[src/rtl/uart_pkg.sv]
`default_nettype none
// ============================================================================
// Package     : uart_pkg
// Description : Shared UART TX framer types and parity-type constants.
// Revision    : 1.0 - initial release
// ============================================================================
package uart_pkg;

    typedef enum logic [2:0] {
        TX_IDLE   = 3'd0,
        TX_START  = 3'd1,
        TX_DATA   = 3'd2,
        TX_PARITY = 3'd3,
        TX_STOP   = 3'd4
    } tx_state_e;

    localparam logic PAR_EVEN = 1'b0;
    localparam logic PAR_ODD  = 1'b1;

endpackage : uart_pkg
`default_nettype wire

[src/rtl/uart_tx_frame_if.sv]
`default_nettype none
// ============================================================================
// Interface   : uart_tx_frame_if
// Description : Parallel-word handshake and serial line of the UART TX framer.
// Revision    : 1.0 - initial release
// ============================================================================
interface uart_tx_frame_if #(
    parameter int DATA_WIDTH = 8
);
    logic [DATA_WIDTH-1:0] P_DATA;
    logic                  DATA_VALID;
    logic                  PAR_EN;
    logic                  PAR_TYP;
    logic                  TX_OUT;
    logic                  BUSY;

    modport master (
        output P_DATA, DATA_VALID, PAR_EN, PAR_TYP,
        input  TX_OUT, BUSY
    );

    modport slave (
        input  P_DATA, DATA_VALID, PAR_EN, PAR_TYP,
        output TX_OUT, BUSY
    );
endinterface : uart_tx_frame_if
`default_nettype wire

[src/rtl/uart_tx_serializer.sv]
`default_nettype none
// ============================================================================
// Module      : uart_tx_serializer
// Description : Holding register and bit counter selecting the current data bit.
// Revision    : 1.0 - initial release
// ============================================================================
module uart_tx_serializer #(
    parameter int DATA_WIDTH = 8
) (
    input  wire logic                  CLK,
    input  wire logic                  RST,
    input  wire logic                  load,
    input  wire logic                  shift_en,
    input  wire logic [DATA_WIDTH-1:0] data_in,
    output logic                       ser_bit,
    output logic                       ser_done
);
    localparam int CW = (DATA_WIDTH > 1) ? $clog2(DATA_WIDTH) : 1;
    localparam logic [CW-1:0] c_LAST = CW'(DATA_WIDTH - 1);

    logic [DATA_WIDTH-1:0] r_hold;
    logic [CW-1:0]         r_cnt;

    // The word is kept unshifted; the counter indexes it and saturates on the last bit.
    always_ff @(posedge CLK or posedge RST) begin
        if (RST) begin
            r_hold <= '0;
            r_cnt  <= '0;
        end else if (load) begin
            r_hold <= data_in;
            r_cnt  <= '0;
        end else if (shift_en && (r_cnt != c_LAST)) begin
            r_cnt  <= r_cnt + CW'(1);
        end
    end

    assign ser_bit  = r_hold[r_cnt];
    assign ser_done = (r_cnt == c_LAST);

endmodule : uart_tx_serializer
`default_nettype wire

[src/rtl/uart_tx_frame.sv]
`default_nettype none
// ============================================================================
// Module      : uart_tx_frame
// Description : UART transmit framer: start, LSB-first data, optional parity, stop.
// Revision    : 1.0 - initial release
// ============================================================================
module uart_tx_frame #(
    parameter int DATA_WIDTH = 8
) (
    input  wire logic         CLK,
    input  wire logic         RST,
    uart_tx_frame_if.slave    bus
);
    import uart_pkg::*;

    tx_state_e r_state;
    tx_state_e w_next_state;

    logic r_par_en;
    logic r_par_typ;
    logic r_par_acc;
    logic r_tx;
    logic r_busy;

    logic w_accept;
    logic w_shift_en;
    logic w_ser_bit;
    logic w_ser_done;
    logic w_tx_next;

    assign w_accept   = bus.DATA_VALID && ((r_state == TX_IDLE) || (r_state == TX_STOP));
    assign w_shift_en = (r_state == TX_DATA);

    uart_tx_serializer #(
        .DATA_WIDTH (DATA_WIDTH)
    ) u_serializer (
        .CLK      (CLK),
        .RST      (RST),
        .load     (w_accept),
        .shift_en (w_shift_en),
        .data_in  (bus.P_DATA),
        .ser_bit  (w_ser_bit),
        .ser_done (w_ser_done)
    );

    always_ff @(posedge CLK or posedge RST) begin
        if (RST) begin
            r_state <= TX_IDLE;
        end else begin
            r_state <= w_next_state;
        end
    end

    always_comb begin
        w_next_state = r_state;
        w_tx_next    = 1'b1;
        unique case (r_state)
            TX_IDLE: begin
                if (w_accept) w_next_state = TX_START;
            end
            TX_START: begin
                w_next_state = TX_DATA;
                w_tx_next    = 1'b0;
            end
            TX_DATA: begin
                w_tx_next = w_ser_bit;
                if (w_ser_done) w_next_state = r_par_en ? TX_PARITY : TX_STOP;
            end
            TX_PARITY: begin
                w_next_state = TX_STOP;
                w_tx_next    = r_par_acc;
            end
            TX_STOP: begin
                w_next_state = w_accept ? TX_START : TX_IDLE;
            end
            default: begin
                w_next_state = TX_IDLE;
            end
        endcase
    end

    // Parity accumulates over the transmitted bits, seeded with 1 for odd parity.
    always_ff @(posedge CLK or posedge RST) begin
        if (RST) begin
            r_par_en  <= 1'b0;
            r_par_typ <= PAR_EVEN;
            r_par_acc <= 1'b0;
        end else if (w_accept) begin
            r_par_en  <= bus.PAR_EN;
            r_par_typ <= bus.PAR_TYP;
            r_par_acc <= (bus.PAR_TYP == PAR_ODD);
        end else if (w_shift_en) begin
            r_par_acc <= r_par_acc ^ w_ser_bit;
        end
    end

    always_ff @(posedge CLK or posedge RST) begin
        if (RST) begin
            r_tx   <= 1'b1;
            r_busy <= 1'b0;
        end else begin
            r_tx   <= w_tx_next;
            r_busy <= (r_state != TX_IDLE);
        end
    end

    assign bus.TX_OUT = r_tx;
    assign bus.BUSY   = r_busy;

endmodule : uart_tx_frame
`default_nettype wire

[src/flat_wrapper.sv]
// flat-port wrapper written by rule: the top's interface ports become plain ports
module uart_tx_frame_flat import uart_pkg::*;
#(
    parameter int DATA_WIDTH = 8
)
  (CLK, RST, bus_P_DATA, bus_DATA_VALID, bus_PAR_EN, bus_PAR_TYP, bus_TX_OUT, bus_BUSY);
  uart_tx_frame_if #(.DATA_WIDTH(DATA_WIDTH)) bus_i ();
  input  wire logic CLK;
  input  wire logic RST;
  input wire logic [$bits(bus_i.P_DATA)-1:0] bus_P_DATA;
  input wire logic [$bits(bus_i.DATA_VALID)-1:0] bus_DATA_VALID;
  input wire logic [$bits(bus_i.PAR_EN)-1:0] bus_PAR_EN;
  input wire logic [$bits(bus_i.PAR_TYP)-1:0] bus_PAR_TYP;
  output wire logic [$bits(bus_i.TX_OUT)-1:0] bus_TX_OUT;
  output wire logic [$bits(bus_i.BUSY)-1:0] bus_BUSY;
  assign bus_i.P_DATA = bus_P_DATA;
  assign bus_i.DATA_VALID = bus_DATA_VALID;
  assign bus_i.PAR_EN = bus_PAR_EN;
  assign bus_i.PAR_TYP = bus_PAR_TYP;
  assign bus_TX_OUT = bus_i.TX_OUT;
  assign bus_BUSY = bus_i.BUSY;
  uart_tx_frame #(.DATA_WIDTH(DATA_WIDTH)) u_core (.CLK(CLK), .RST(RST), .bus(bus_i));
endmodule
[config.mk]
export PLATFORM = asap7
export DESIGN_NAME = uart_tx_frame_flat
export DESIGN_NICKNAME = d
export VERILOG_FILES = /design/src/rtl/uart_pkg.sv /design/src/rtl/uart_tx_frame_if.sv /design/src/rtl/uart_tx_serializer.sv /design/src/rtl/uart_tx_frame.sv /design/src/flat_wrapper.sv
export SDC_FILE = /design/constraint.sdc
export NUM_CORES = 1
export LEC_CHECK = 0
export BUFFER_PORTS_ARGS = -buffer_cell BUFx3_ASAP7_75t_R
export CAP_MARGIN = 20
export CORE_ASPECT_RATIO = 0.75
export CORE_MARGIN = 1
export CORE_UTILIZATION = 35
export CORNER = TC
export CTS_CLUSTER_DIAMETER = 25
export CTS_CLUSTER_SIZE = 8
export DETAILED_ROUTE_END_ITERATION = 16
export PLACE_DENSITY = 0.52
export RECOVER_POWER = 50
export SLEW_MARGIN = 20
export SYNTH_ARGS = -nofsm -noshare
export SYNTH_HDL_FRONTEND = slang
export SYNTH_HIERARCHICAL = 1
export SYNTH_MINIMUM_KEEP_SIZE = 0
export SYNTH_SLANG_ARGS = --single-unit
export TNS_END_PERCENT = 100
[constraint.sdc]
# times in ps, capacitances in fF
create_clock -name CLK -period 721 [get_ports CLK]
set_clock_uncertainty 10 [all_clocks]
set_input_delay 108.15 -clock CLK [delete_from_list [all_inputs] [get_ports CLK]]
set_output_delay 108.15 -clock CLK [all_outputs]
set_load 0.5 [all_outputs]
==> qor.csv, run 1 <==
metric,value,unit
total power per unit cell area,8345,nW/um^2
global route overflow,0,
leading post-synthesis cells by cell area,"DFFASRHQNx1_ASAP7_75t_R, OA21x2_ASAP7_75t_R, NAND2x1_ASAP7_75t_R",
post-synthesis share of cell area spent on xor and xnor gates,0,%
level count of the clock H-tree,1,
Worst-path clk slew,29,ps
vias in the first global route,886,
cells after synthesis,104,
main combinational cell family by area after synthesis,simple AND/OR/NAND/NOR gates,
class of the tightest hold or removal check,flop to flop,
drt pass-1 iters,3,
post-route setup TNS,0,ps
ANT nets after route,0,
PortBufs,14,
DRC violation count after routing,0,
die area,72.28,um^2
number of fillers in the final layout,216,
Seq cells post-synth,18,
Arrival @ worst endpoint,307,ps
hold-fix buffer count after cts,0,
fraction of the mapped netlist area in adder cells,0,%
die outline height,7.617,um
"buffers from clock root to sink, at most",2,
share of the synthesized area in the top cell type,46.34,%
wire length of the first global-routing pass,376,um
RSZ-0062 raised after global routing,false,
synthesized area per cell,0.1416,um^2
initial core utilization,36.59,%
transition time of the tightest slew-check pin,99.36,ps
Maximum Capacitance Violations,0,
floorplan core area,40.24,um^2
complex-gate fraction of the synthesized area,19.50,%
unique cell type count in the Yosys netlist,21,
routed length per placed instance,1.297,um
"IR drop worst, VDD",1412,uV
Global Route Usage Sum,4.178,%
Post-Place Cell Area,17.16,um^2
Worst setup startpoint,u_core/u_serializer/r_cnt[1],
area share of and/or/nand/nor cells after synthesis,21.88,%
Final HPWL DP,173.2,um
CTS sink cnt,18,
count of final setup violators,0,
"Period Utilization, post-route",39.96,%
max-slew violation count,0,
required time of the critical path,740,ps
layout net count,147,
post-CTS setup buffer count,0,
Critical Path Source Type,flop,
Synth area leader,DFFASRHQNx1_ASAP7_75t_R,
startpoint of the worst-slack reg-to-reg timing path,u_core/u_serializer/r_cnt[1],
Area growth syn-to-layout,17.92,%
run status,completed,
wire length after detailed routing,223,um
P_leak,10.80,nW
relative slew slack,68.95,%
fin area,17.36,um^2
post-layout minimum cycle time,288.1,ps
overall die width,9.489,um
initial detailed-routing violation count,12,
clock tree from TritonCTS,done,
endpoint class of the critical path,flop,
routability congestion estimate,0.4652,
total count of hold-check failures in the final report,0,
fraction of layout instances using a drive strength above 1,36.36,%
Yosys warnings,34,
ant diodes,0,
CTS resizes,0,
cell row count,20,
register area share after synthesis,46.34,%
largest fanout on the critical path,8,
via density per instance,5.483,
number of top-level pins,15,
start point of the worst hold path,u_core/u_serializer/r_hold[7],
post-synthesis instance area,14.73,um^2
Vias,943,
total clock buffers created by CTS,3,
buffer type at the clock tree root,BUFx2_ASAP7_75t_R,
fmax,3471,MHz
clock insertion delay at the later pin of the skew report,44,ps
startpoint-to-endpoint class of the critical path,flop to flop,
largest net degree at the start of global routing,18,
[layer usage]
metal	vias to the layer above	share of wire, %	global-route usage, %	routed length, um
M2	515	42	9.524	94
M7	-	0	0	0
M3	47	43	7.029	96
M1	370	-	-	-
M6	0	0	0	0
M5	0	4.0	1.912	9
M4	11	9.9	2.340	22
[flip-flops by register name (all words and copies together), names as in the netlist]
signal and flops:
u_core/bus.BUSY 1, u_core/bus.TX_OUT 1, u_core/r_par_acc 1, u_core/r_par_en 1
u_core/r_state 3, u_core/u_serializer/r_cnt 3, u_core/u_serializer/r_hold 8
[cell usage in the layout, fill, tap and decap left out]
cell type                count
OA211x2_ASAP7_75t_R          3
AND2x4_ASAP7_75t_R           1
AO21x1_ASAP7_75t_R           2
AND3x1_ASAP7_75t_R           5
OR3x1_ASAP7_75t_R            4
BUFx2_ASAP7_75t_R            4
AND4x1_ASAP7_75t_R           3
DFFASRHQNx1_ASAP7_75t_R     18
AOI211x1_ASAP7_75t_R         2
NAND3x2_ASAP7_75t_R          1
OR2x2_ASAP7_75t_R            1
AND2x2_ASAP7_75t_R           3
TIEHIx1_ASAP7_75t_R         18
NAND2x1_ASAP7_75t_R         14
INVx4_ASAP7_75t_R            1
OR5x1_ASAP7_75t_R            1
AO31x2_ASAP7_75t_R           2
INVx2_ASAP7_75t_R            4
BUFx3_ASAP7_75t_R           13
OA21x2_ASAP7_75t_R          15
INVx1_ASAP7_75t_R           17
[through the flow]
stage | setup slack [ps] | cells | power (mW) | hold slack [ps] | util [%]
finish | 432.9 | 172 | 0.1449 | 57.64 | 43.15
global route | 426.4 | 172 | 0.1512 | 58.17 | 43.15
CTS | 433.9 | 172 | 0.1462 | 57.95 | 43.19
detailed placement | 440.2 | 169 | 0.1334 | 59.34 | 42.64
global placement | 442.1 | 169 | 0.1332 | 59.44 | 42.64
floorplan | 463.1 | 120 | 0.1313 | 56.94 | -
[power by group]
part	total (mW)	switching [mW]	internal (mW)	leakage [nW]
Clock	0.0129	0.00850	0.00435	0.205
Sequential	0.0659	0.0171	0.0488	3.21
Combinational	0.0662	0.0285	0.0377	7.39
Total	0.145	0.0541	0.0908	10.8
[layout make-up]
type	count	area (um^2)	share of cell area (%)
Tap cell	40	1.166	6.717
Sequential cell	18	6.823	39.29
Timing Repair Buffer	14	1.210	6.969
Clock buffer	3	0.2187	1.259
Multi-Input combinational cell	57	6.094	35.10
Inverter	22	1.064	6.129
Tie cell	18	0.7873	4.534
[synth_stat cells]
cell type	number
OR2x2_ASAP7_75t_R	1
BUFx6f_ASAP7_75t_R	4
AND2x2_ASAP7_75t_R	3
AOI211x1_ASAP7_75t_R	2
OR3x1_ASAP7_75t_R	4
AO21x1_ASAP7_75t_R	2
AO31x2_ASAP7_75t_R	2
NAND3x2_ASAP7_75t_R	1
INVx1_ASAP7_75t_R	17
OA21x2_ASAP7_75t_R	15
INVx2_ASAP7_75t_R	4
OA211x2_ASAP7_75t_R	3
INVx4_ASAP7_75t_R	1
DFFASRHQNx1_ASAP7_75t_R	18
TIEHIx1_ASAP7_75t_R	2
AND3x1_ASAP7_75t_R	5
OR5x1_ASAP7_75t_R	1
NAND2x1_ASAP7_75t_R	14
BUFx2_ASAP7_75t_R	1
AND2x4_ASAP7_75t_R	1
AND4x1_ASAP7_75t_R	3
[worst paths after layout]
path	endpoint	slack, ps	cells after the start
worst max register to register	u_core/r_par_acc	433	7
worst max-delay path	u_core/r_par_acc	433	7
min in group asynchronous	u_core/r_par_acc	61	2
max in group asynchronous	u_core/bus.TX_OUT	598	2
worst min register to register	u_core/u_serializer/r_hold[7]	58	2
worst min-delay path	u_core/u_serializer/r_hold[7]	58	2
[kinds of logic (layout without fill, tap and decap cells)]
family,count (synthesis),count (layout)
compound gates,24,24
buf+inv,27,39
flops,18,18
other cells,2,18
simple gates,33,33
[worst max-delay path, stage by stage (launching register included)]
cell and delay [ps]:
DFFASRHQNx1_ASAP7_75t_R 90, INVx2_ASAP7_75t_R 21, OA211x2_ASAP7_75t_R 40, OA21x2_ASAP7_75t_R 24
OR3x1_ASAP7_75t_R 32, INVx1_ASAP7_75t_R 11, OR5x1_ASAP7_75t_R 23, AO31x2_ASAP7_75t_R 21
Note: power is estimated with default switching activity, not from simulation.
==> inputs of run 2 (changes only) <==
--- a/config.mk
+++ b/config.mk
@@ -5,6 +5,7 @@
 export SDC_FILE = /design/constraint.sdc
 export NUM_CORES = 1
 export LEC_CHECK = 0
+export ABC_AREA = 1
 export BUFFER_PORTS_ARGS = -buffer_cell BUFx3_ASAP7_75t_R
 export CAP_MARGIN = 20
 export CORE_ASPECT_RATIO = 0.75
@@ -14,7 +15,7 @@
 export CTS_CLUSTER_DIAMETER = 25
 export CTS_CLUSTER_SIZE = 8
 export DETAILED_ROUTE_END_ITERATION = 16
-export PLACE_DENSITY = 0.52
+export PLACE_DENSITY = 0.51
 export RECOVER_POWER = 50
 export SLEW_MARGIN = 20
 export SYNTH_ARGS = -nofsm -noshare
==> constraint.sdc (replaced) <==
# times in ps, capacitances in fF
create_clock -name CLK -period 290 [get_ports CLK]
set_clock_uncertainty 10 [all_clocks]
set_input_delay 43.5 -clock CLK [delete_from_list [all_inputs] [get_ports CLK]]
set_output_delay 43.5 -clock CLK [all_outputs]
set_load 0.5 [all_outputs]
==> run 2 against run 1 <==
  * Maximum frequency up 9.2%
  * Synthesized cell count grew 13%
  * Area after synthesis increased by 11%
  * Hold slack worse by 45 ps
  * Via count is 7.4% higher
  * Global-route usage increased by 0.35 points
  * Non-clock buffer count rose by 14
  * Utilization increased by 3.2 points
  * Count of clock-buffer cells in the layout grew 1
  * Setup slack got worse by 410 ps
  * Cell count rose by 19%
==> qor.csv, run 2 <==
metric,value,unit
run status,completed,
Post-Route Hold Slack,12.81,ps
unique cell type count in the Yosys netlist,23,
highest-delay cell along the critical path,DFFASRHQNx1_ASAP7_75t_R,
wire length of the first global-routing pass,446,um
wire length after detailed routing,250,um
Worst path most repeated cell,OAI21x1_ASAP7_75t_R,
Worst R2R Setup Slack,26,ps
max-slew violation count,0,
share of the synthesized area in the top cell type,41.60,%
post-CTS setup buffer count,0,
Maximum Capacitance Violations,0,
Final HPWL DP,194.9,um
die area,78.52,um^2
synthesized area per cell,0.1402,um^2
hold-fix buffer count after cts,10,
Yosys warnings,34,
top post-synthesis cells by count,"INVx1_ASAP7_75t_R, DFFASRHQNx1_ASAP7_75t_R, NOR2x1_ASAP7_75t_R",
switching power summed over all nets,213.1,uW
sequence of cells on the critical path,INVx1 -> OAI21x1 -> NOR2x1 -> OAI21x1 -> NAND2x2 -> XOR2x2 -> NOR2x1 -> OAI21x1 -> NAND2x1,
Global Route Usage Sum,4.532,%
leading post-synthesis cells by cell area,"DFFASRHQNx1_ASAP7_75t_R, NOR2x1_ASAP7_75t_R, AO21x1_ASAP7_75t_R",
number of top-level pins,15,
cells after synthesis,117,
post-route setup TNS,0,ps
fraction of power consumed by sequential logic,32.0,%
Synth area leader,DFFASRHQNx1_ASAP7_75t_R,
die outline height,7.928,um
initial core utilization,36.94,%
startpoint of the worst-slack reg-to-reg timing path,u_core/u_serializer/r_cnt[1],
"sum of internal, switching and leakage power",485.1,uW
worst-case reg-to-reg path depth,9,
global route overflow,0,
class of the tightest hold or removal check,primary input to asynchronous set/reset pin,
max reg flops,8,
final worst slack,26.20,ps
clock tree from TritonCTS,done,
fin area,20.57,um^2
Post-Place Cell Area,19.46,um^2
post-synthesis instance area,16.40,um^2
CTS sink cnt,18,
gate family responsible for the most delay along the worst path,flip-flops,
dominant register cell in the synthesized netlist,DFFASRHQNx1_ASAP7_75t_R,
overall die width,9.904,um
clock insertion delay at the later pin of the skew report,46,ps
startpoint-to-endpoint class of the critical path,flop to flop,
register with the most flip-flops,u_core/u_serializer/r_hold,
initial detailed-routing violation count,12,
transition time of the tightest slew-check pin,95.78,ps
fraction of layout instances using a drive strength above 1,36.42,%
"most common cell after layout, fill and taps aside",INVx1_ASAP7_75t_R,
required time of the critical path,312,ps
level count of the clock H-tree,1,
post-layout minimum cycle time,263.8,ps
RSZ-0062 raised after global routing,false,
reg2reg end,u_core/r_par_acc,
switching part of the total power,43.92,%
combinational share of power,58.6,%
total clock buffers created by CTS,3,
Final Non-Filler Cells,204,
Vias,1013,
via density per instance,4.966,
buffer type at the clock tree root,BUFx2_ASAP7_75t_R,
routed length per placed instance,1.225,um
Critical Path Max Stage Delay,84,ps
cell row count,21,
Internal Power,272.0,uW
total count of hold-check failures in the final report,0,
fmax,3791,MHz
Worst-path clk slew,33,ps
Area growth syn-to-layout,25.43,%
"Period Utilization, post-route",90.96,%
largest registers,"u_core/u_serializer/r_hold x8, u_core/r_state x3, u_core/u_serializer/r_cnt x3",
"IR drop worst, VDD",5784,uV
vias in the first global route,1007,
total power per unit cell area,23580,nW/um^2
count of placed standard cells including taps,190,
DRC violation count after routing,0,
ant diodes,0,
register area share after synthesis,41.60,%
count of final setup violators,0,
number of buffer and inverter instances along the worst setup path,1,
floorplan core area,44.40,um^2
pre-CTS setup slack,25.09,ps
P_leak,13.01,nW
layout net count,176,
cell with the most instances after synthesis,INVx1_ASAP7_75t_R,
PortBufs,14,
Arrival @ worst endpoint,286,ps
power share of the clock group,9.4,%
largest net degree at the start of global routing,14,
drt pass-1 iters,2,
final core occ,46.34,%
Seq cells post-synth,18,
"buffers from clock root to sink, at most",2,
relative slew slack,70.07,%
most used cells in the layout excluding fill and tap cells,"INVx1_ASAP7_75t_R, DFFASRHQNx1_ASAP7_75t_R, TIEHIx1_ASAP7_75t_R",
largest fanout on the critical path,5,
endpoint class of the critical path,flop,
CTS resizes,0,
share of synthesized registers carrying an async set or reset,100.0,%
routability congestion estimate,0.4904,
Critical Path Source Type,flop,
ANT nets after route,0,
-- run 2: cell types whose count changed after synthesis, moves of 4 or more --
| cell | previous run | this run |
|---|---|---|
| NOR2x1_ASAP7_75t_R | 0 | 16 |
| OA21x2_ASAP7_75t_R | 15 | 4 |
| AO21x1_ASAP7_75t_R | 2 | 10 |
| NOR2x2_ASAP7_75t_R | 0 | 6 |
| AND3x1_ASAP7_75t_R | 5 | 0 |
| NAND2x1_ASAP7_75t_R | 14 | 9 |
| NAND2x2_ASAP7_75t_R | 0 | 5 |
| OAI21x1_ASAP7_75t_R | 0 | 5 |
| INVx2_ASAP7_75t_R | 4 | 0 |
-- run 2: per-layer routing --
layer  track usage (%)  routed length [um]  vias up  part of all wire [%]
M1                   -                   -      422                     -
M2               10.46                 115      540                    46
M3               8.284                 109       40                    44
M4               2.172                  17       11                   6.8
M5               1.320                   7        0                   2.8
M6                   0                   0        0                     0
M7                   0                   0        -                     0
-- run 2: worst max-delay path by stage --
stage / cells past startpoint / end / startpoint
6_report: 9 / u_core/r_par_acc / u_core/u_serializer/r_cnt[1]
5_1_grt: 9 / u_core/r_par_acc / u_core/u_serializer/r_cnt[1]
4_1_cts: 9 / u_core/r_par_acc / u_core/u_serializer/r_cnt[1]
3_5_place_dp: 9 / u_core/r_par_acc / u_core/u_serializer/r_cnt[1]
3_3_place_gp: 9 / u_core/r_par_acc / u_core/u_serializer/r_cnt[1]
2_1_floorplan: 9 / u_core/r_par_acc / u_core/u_serializer/r_cnt[1]
-- run 2: cell families after synthesis --
logic type	synth area share [%]
and+or+nand+nor	33.24
AOI/OAI and AO/OA	13.87
DFF	41.60
xor gates and xnor gates	0.9778
other	0.5333
buffers and inverters	9.778
-- run 2: power by group through the flow --
stage / clock network [mW] / logic (mW) / registers, mW
after floorplan: 0 / 0.250 / 0.163
after global placement: 0 / 0.282 / 0.158
after detailed placement: 0 / 0.283 / 0.159
after CTS: 0.0479 / 0.286 / 0.156
after global routing: 0.0495 / 0.300 / 0.158
final: 0.0458 / 0.284 / 0.155
-- run 2: area by class of cell --
class | count | area [um^2]
tap | 42 | 1.225
inverter | 23 | 1.166
timing repair buffer | 28 | 2.289
tie | 18 | 0.7873
sequential | 18 | 6.823
clock buffer | 4 | 0.3937
fill | 250 | 23.82
multi-input combinational | 71 | 7.888
-- run 2: worst register-to-register path, stage delays in order, from the launching register on --
cell	delay, ps
DFFASRHQNx1_ASAP7_75t_R	84
INVx1_ASAP7_75t_R	29
OAI21x1_ASAP7_75t_R	17
NOR2x1_ASAP7_75t_R	14
OAI21x1_ASAP7_75t_R	15
NAND2x2_ASAP7_75t_R	17
XOR2x2_ASAP7_75t_R	28
NOR2x1_ASAP7_75t_R	12
OAI21x1_ASAP7_75t_R	13
NAND2x1_ASAP7_75t_R	12
==> inputs of run 3 (changes only) <==
==> constraint.sdc (replaced) <==
# times in ps, capacitances in fF
create_clock -name CLK -period 340 [get_ports CLK]
set_clock_uncertainty 10 [all_clocks]
set_input_delay 51 -clock CLK [delete_from_list [all_inputs] [get_ports CLK]]
set_output_delay 51 -clock CLK [all_outputs]
set_load 0.5 [all_outputs]
==> run 3 against run 2 <==
  * Global-route usage decreased by 0.23 points
  * Maximum frequency down 7.1%
  * Sequential power fell by 7%
  * Non-clock buffer count fell by 13
  * Design area is 5.1% lower
  * First-iteration DRC count up 110%
  * Power fell by 17%
  * Count of clock-buffer cells in the layout unchanged
  * Via count down 4.2%
  * Cell count shrank 6.4%
  * Combinational power fell by 23%
  * Utilization fell by 2.4 points
==> qor.csv, run 3 (synthesized netlist as in run 2, its figures left out) <==
metric,value,unit
total clock buffers created by CTS,3,
floorplan core area,44.40,um^2
largest net degree at the start of global routing,14,
CTS sink cnt,18,
Final HPWL DP,192.1,um
total power per unit cell area,20570,nW/um^2
"Period Utilization, post-route",83.48,%
PortBufs,14,
largest fanout on the critical path,13,
initial core utilization,36.94,%
die area,78.52,um^2
P_leak,11.95,nW
Vias,970,
post-route setup TNS,0,ps
Worst-path clk slew,32,ps
initial detailed-routing violation count,25,
final core occ,43.97,%
total count of hold-check failures in the final report,0,
Worst R2R Setup Slack,56,ps
most used cells in the layout excluding fill and tap cells,"INVx1_ASAP7_75t_R, DFFASRHQNx1_ASAP7_75t_R, TIEHIx1_ASAP7_75t_R",
routed length per placed instance,1.241,um
post-layout minimum cycle time,283.8,ps
via density per instance,5.079,
number of fillers in the final layout,242,
startpoint-to-endpoint class of the critical path,flop to flop,
Global Route Usage Sum,4.301,%
required time of the critical path,360,ps
fraction of layout instances using a drive strength above 1,30.20,%
relative slew slack,70.44,%
number of top-level pins,15,
wire length after detailed routing,237,um
fmax,3523,MHz
Critical Path Max Stage Delay,93,ps
max-slew violation count,0,
class of the tightest hold or removal check,primary input to asynchronous set/reset pin,
sequence of cells on the critical path,NAND2x1 -> NOR2x2 -> BUFx3 -> NOR2x1 -> AO21x1,
Arrival @ worst endpoint,304,ps
largest registers,"u_core/u_serializer/r_hold x8, u_core/r_state x3, u_core/u_serializer/r_cnt x3",
Maximum Capacitance Violations,0,
"IR drop worst, VDD",4476,uV
cell row count,21,
clock tree from TritonCTS,done,
RSZ-0062 raised after global routing,false,
transition time of the tightest slew-check pin,94.58,ps
global route overflow,0,
hold-fix buffer count after cts,0,
reg2reg end,u_core/u_serializer/r_hold[1],
"buffers from clock root to sink, at most",2,
DRC violation count after routing,0,
ant diodes,0,
drt pass-1 iters,2,
"sum of internal, switching and leakage power",401.7,uW
ANT nets after route,0,
count of final setup violators,0,
highest-delay cell along the critical path,DFFASRHQNx1_ASAP7_75t_R,
Critical Path Source Type,flop,
endpoint class of the critical path,flop,
CTS resizes,0,
vias in the first global route,970,
die outline height,7.928,um
Area growth syn-to-layout,19.03,%
register with the most flip-flops,u_core/u_serializer/r_hold,
layout net count,163,
run status,completed,
worst-case reg-to-reg path depth,5,
routability congestion estimate,0.4971,
post-CTS setup buffer count,0,
level count of the clock H-tree,1,
"most common cell after layout, fill and taps aside",INVx1_ASAP7_75t_R,
wire length of the first global-routing pass,424,um
clock insertion delay at the later pin of the skew report,45,ps
max reg flops,8,
overall die width,9.904,um
buffer type at the clock tree root,BUFx2_ASAP7_75t_R,
startpoint of the worst-slack reg-to-reg timing path,u_core/r_state[1],
-- run 3: cell types whose count changed in the layout (fill, tap and decap cells not counted) --
cell,change
NAND2x1_ASAP7_75t_R,+1
BUFx3_ASAP7_75t_R,-3
BUFx2_ASAP7_75t_R,-10
NAND2x2_ASAP7_75t_R,-1
-- run 3: per-layer routing --
metal / GRT usage (%) / routed length [um]
M7: 0 / 0
M6: 0 / 0
M5: 1.091 / 6
M4: 2.068 / 15
M3: 7.604 / 103
M2: 10.34 / 111
-- run 3: critical path: cells and delay by family (launching register included) --
family,cells,cell delay [ps]
AO/OA/AOI/OAI,1,17
buffers and inverters,1,41
flip-flops,1,93
AND/OR/NAND/NOR,3,103
-- run 3: final cells by class --
| type | count | area (um^2) | area share, % |
|---|---|---|---|
| Multi-Input combinational cell | 71 | 7.829 | 40.10 |
| Tie cell | 18 | 0.7873 | 4.033 |
| Sequential cell | 18 | 6.823 | 34.95 |
| Timing Repair Buffer | 15 | 1.298 | 6.647 |
| Clock buffer | 4 | 0.3937 | 2.016 |
| Inverter | 23 | 1.166 | 5.975 |
| Tap cell | 42 | 1.225 | 6.273 |
-- run 3: worst max-delay path by stage --
stage                            startpoint                             to  cells after the start
6_report                  u_core/r_state[1]  u_core/u_serializer/r_hold[1]                      5
2_1_floorplan  u_core/u_serializer/r_cnt[1]               u_core/r_par_acc                      9
3_3_place_gp   u_core/u_serializer/r_cnt[0]               u_core/r_par_acc                      8
4_1_cts        u_core/u_serializer/r_cnt[0]               u_core/r_par_acc                      9
3_5_place_dp   u_core/u_serializer/r_cnt[0]               u_core/r_par_acc                      8
5_1_grt                   u_core/r_state[1]  u_core/u_serializer/r_hold[3]                      5
-- run 3: per-stage QoR --
stage                     hold WS [ps]  setup slack [ps]  std cells  instance area (um^2)
after detailed placement         57.98             63.68        187                 19.20
after floorplan                  35.18             86.71        133                 17.10
after global placement           57.47             68.86        187                 19.20
after global routing             2.606             45.43        191                 19.52
after CTS                       0.8090             63.52        191                 19.60
final                            3.060             56.18        191                 19.52
-- run 3: where the power goes --
group	internal, mW	leakage [nW]	total (mW)	switching, mW
logic	0.0989	8.41	0.218	0.119
clock network	0.0190	0.443	0.0391	0.0201
registers	0.106	3.09	0.144	0.0382
total	0.224	11.9	0.402	0.178
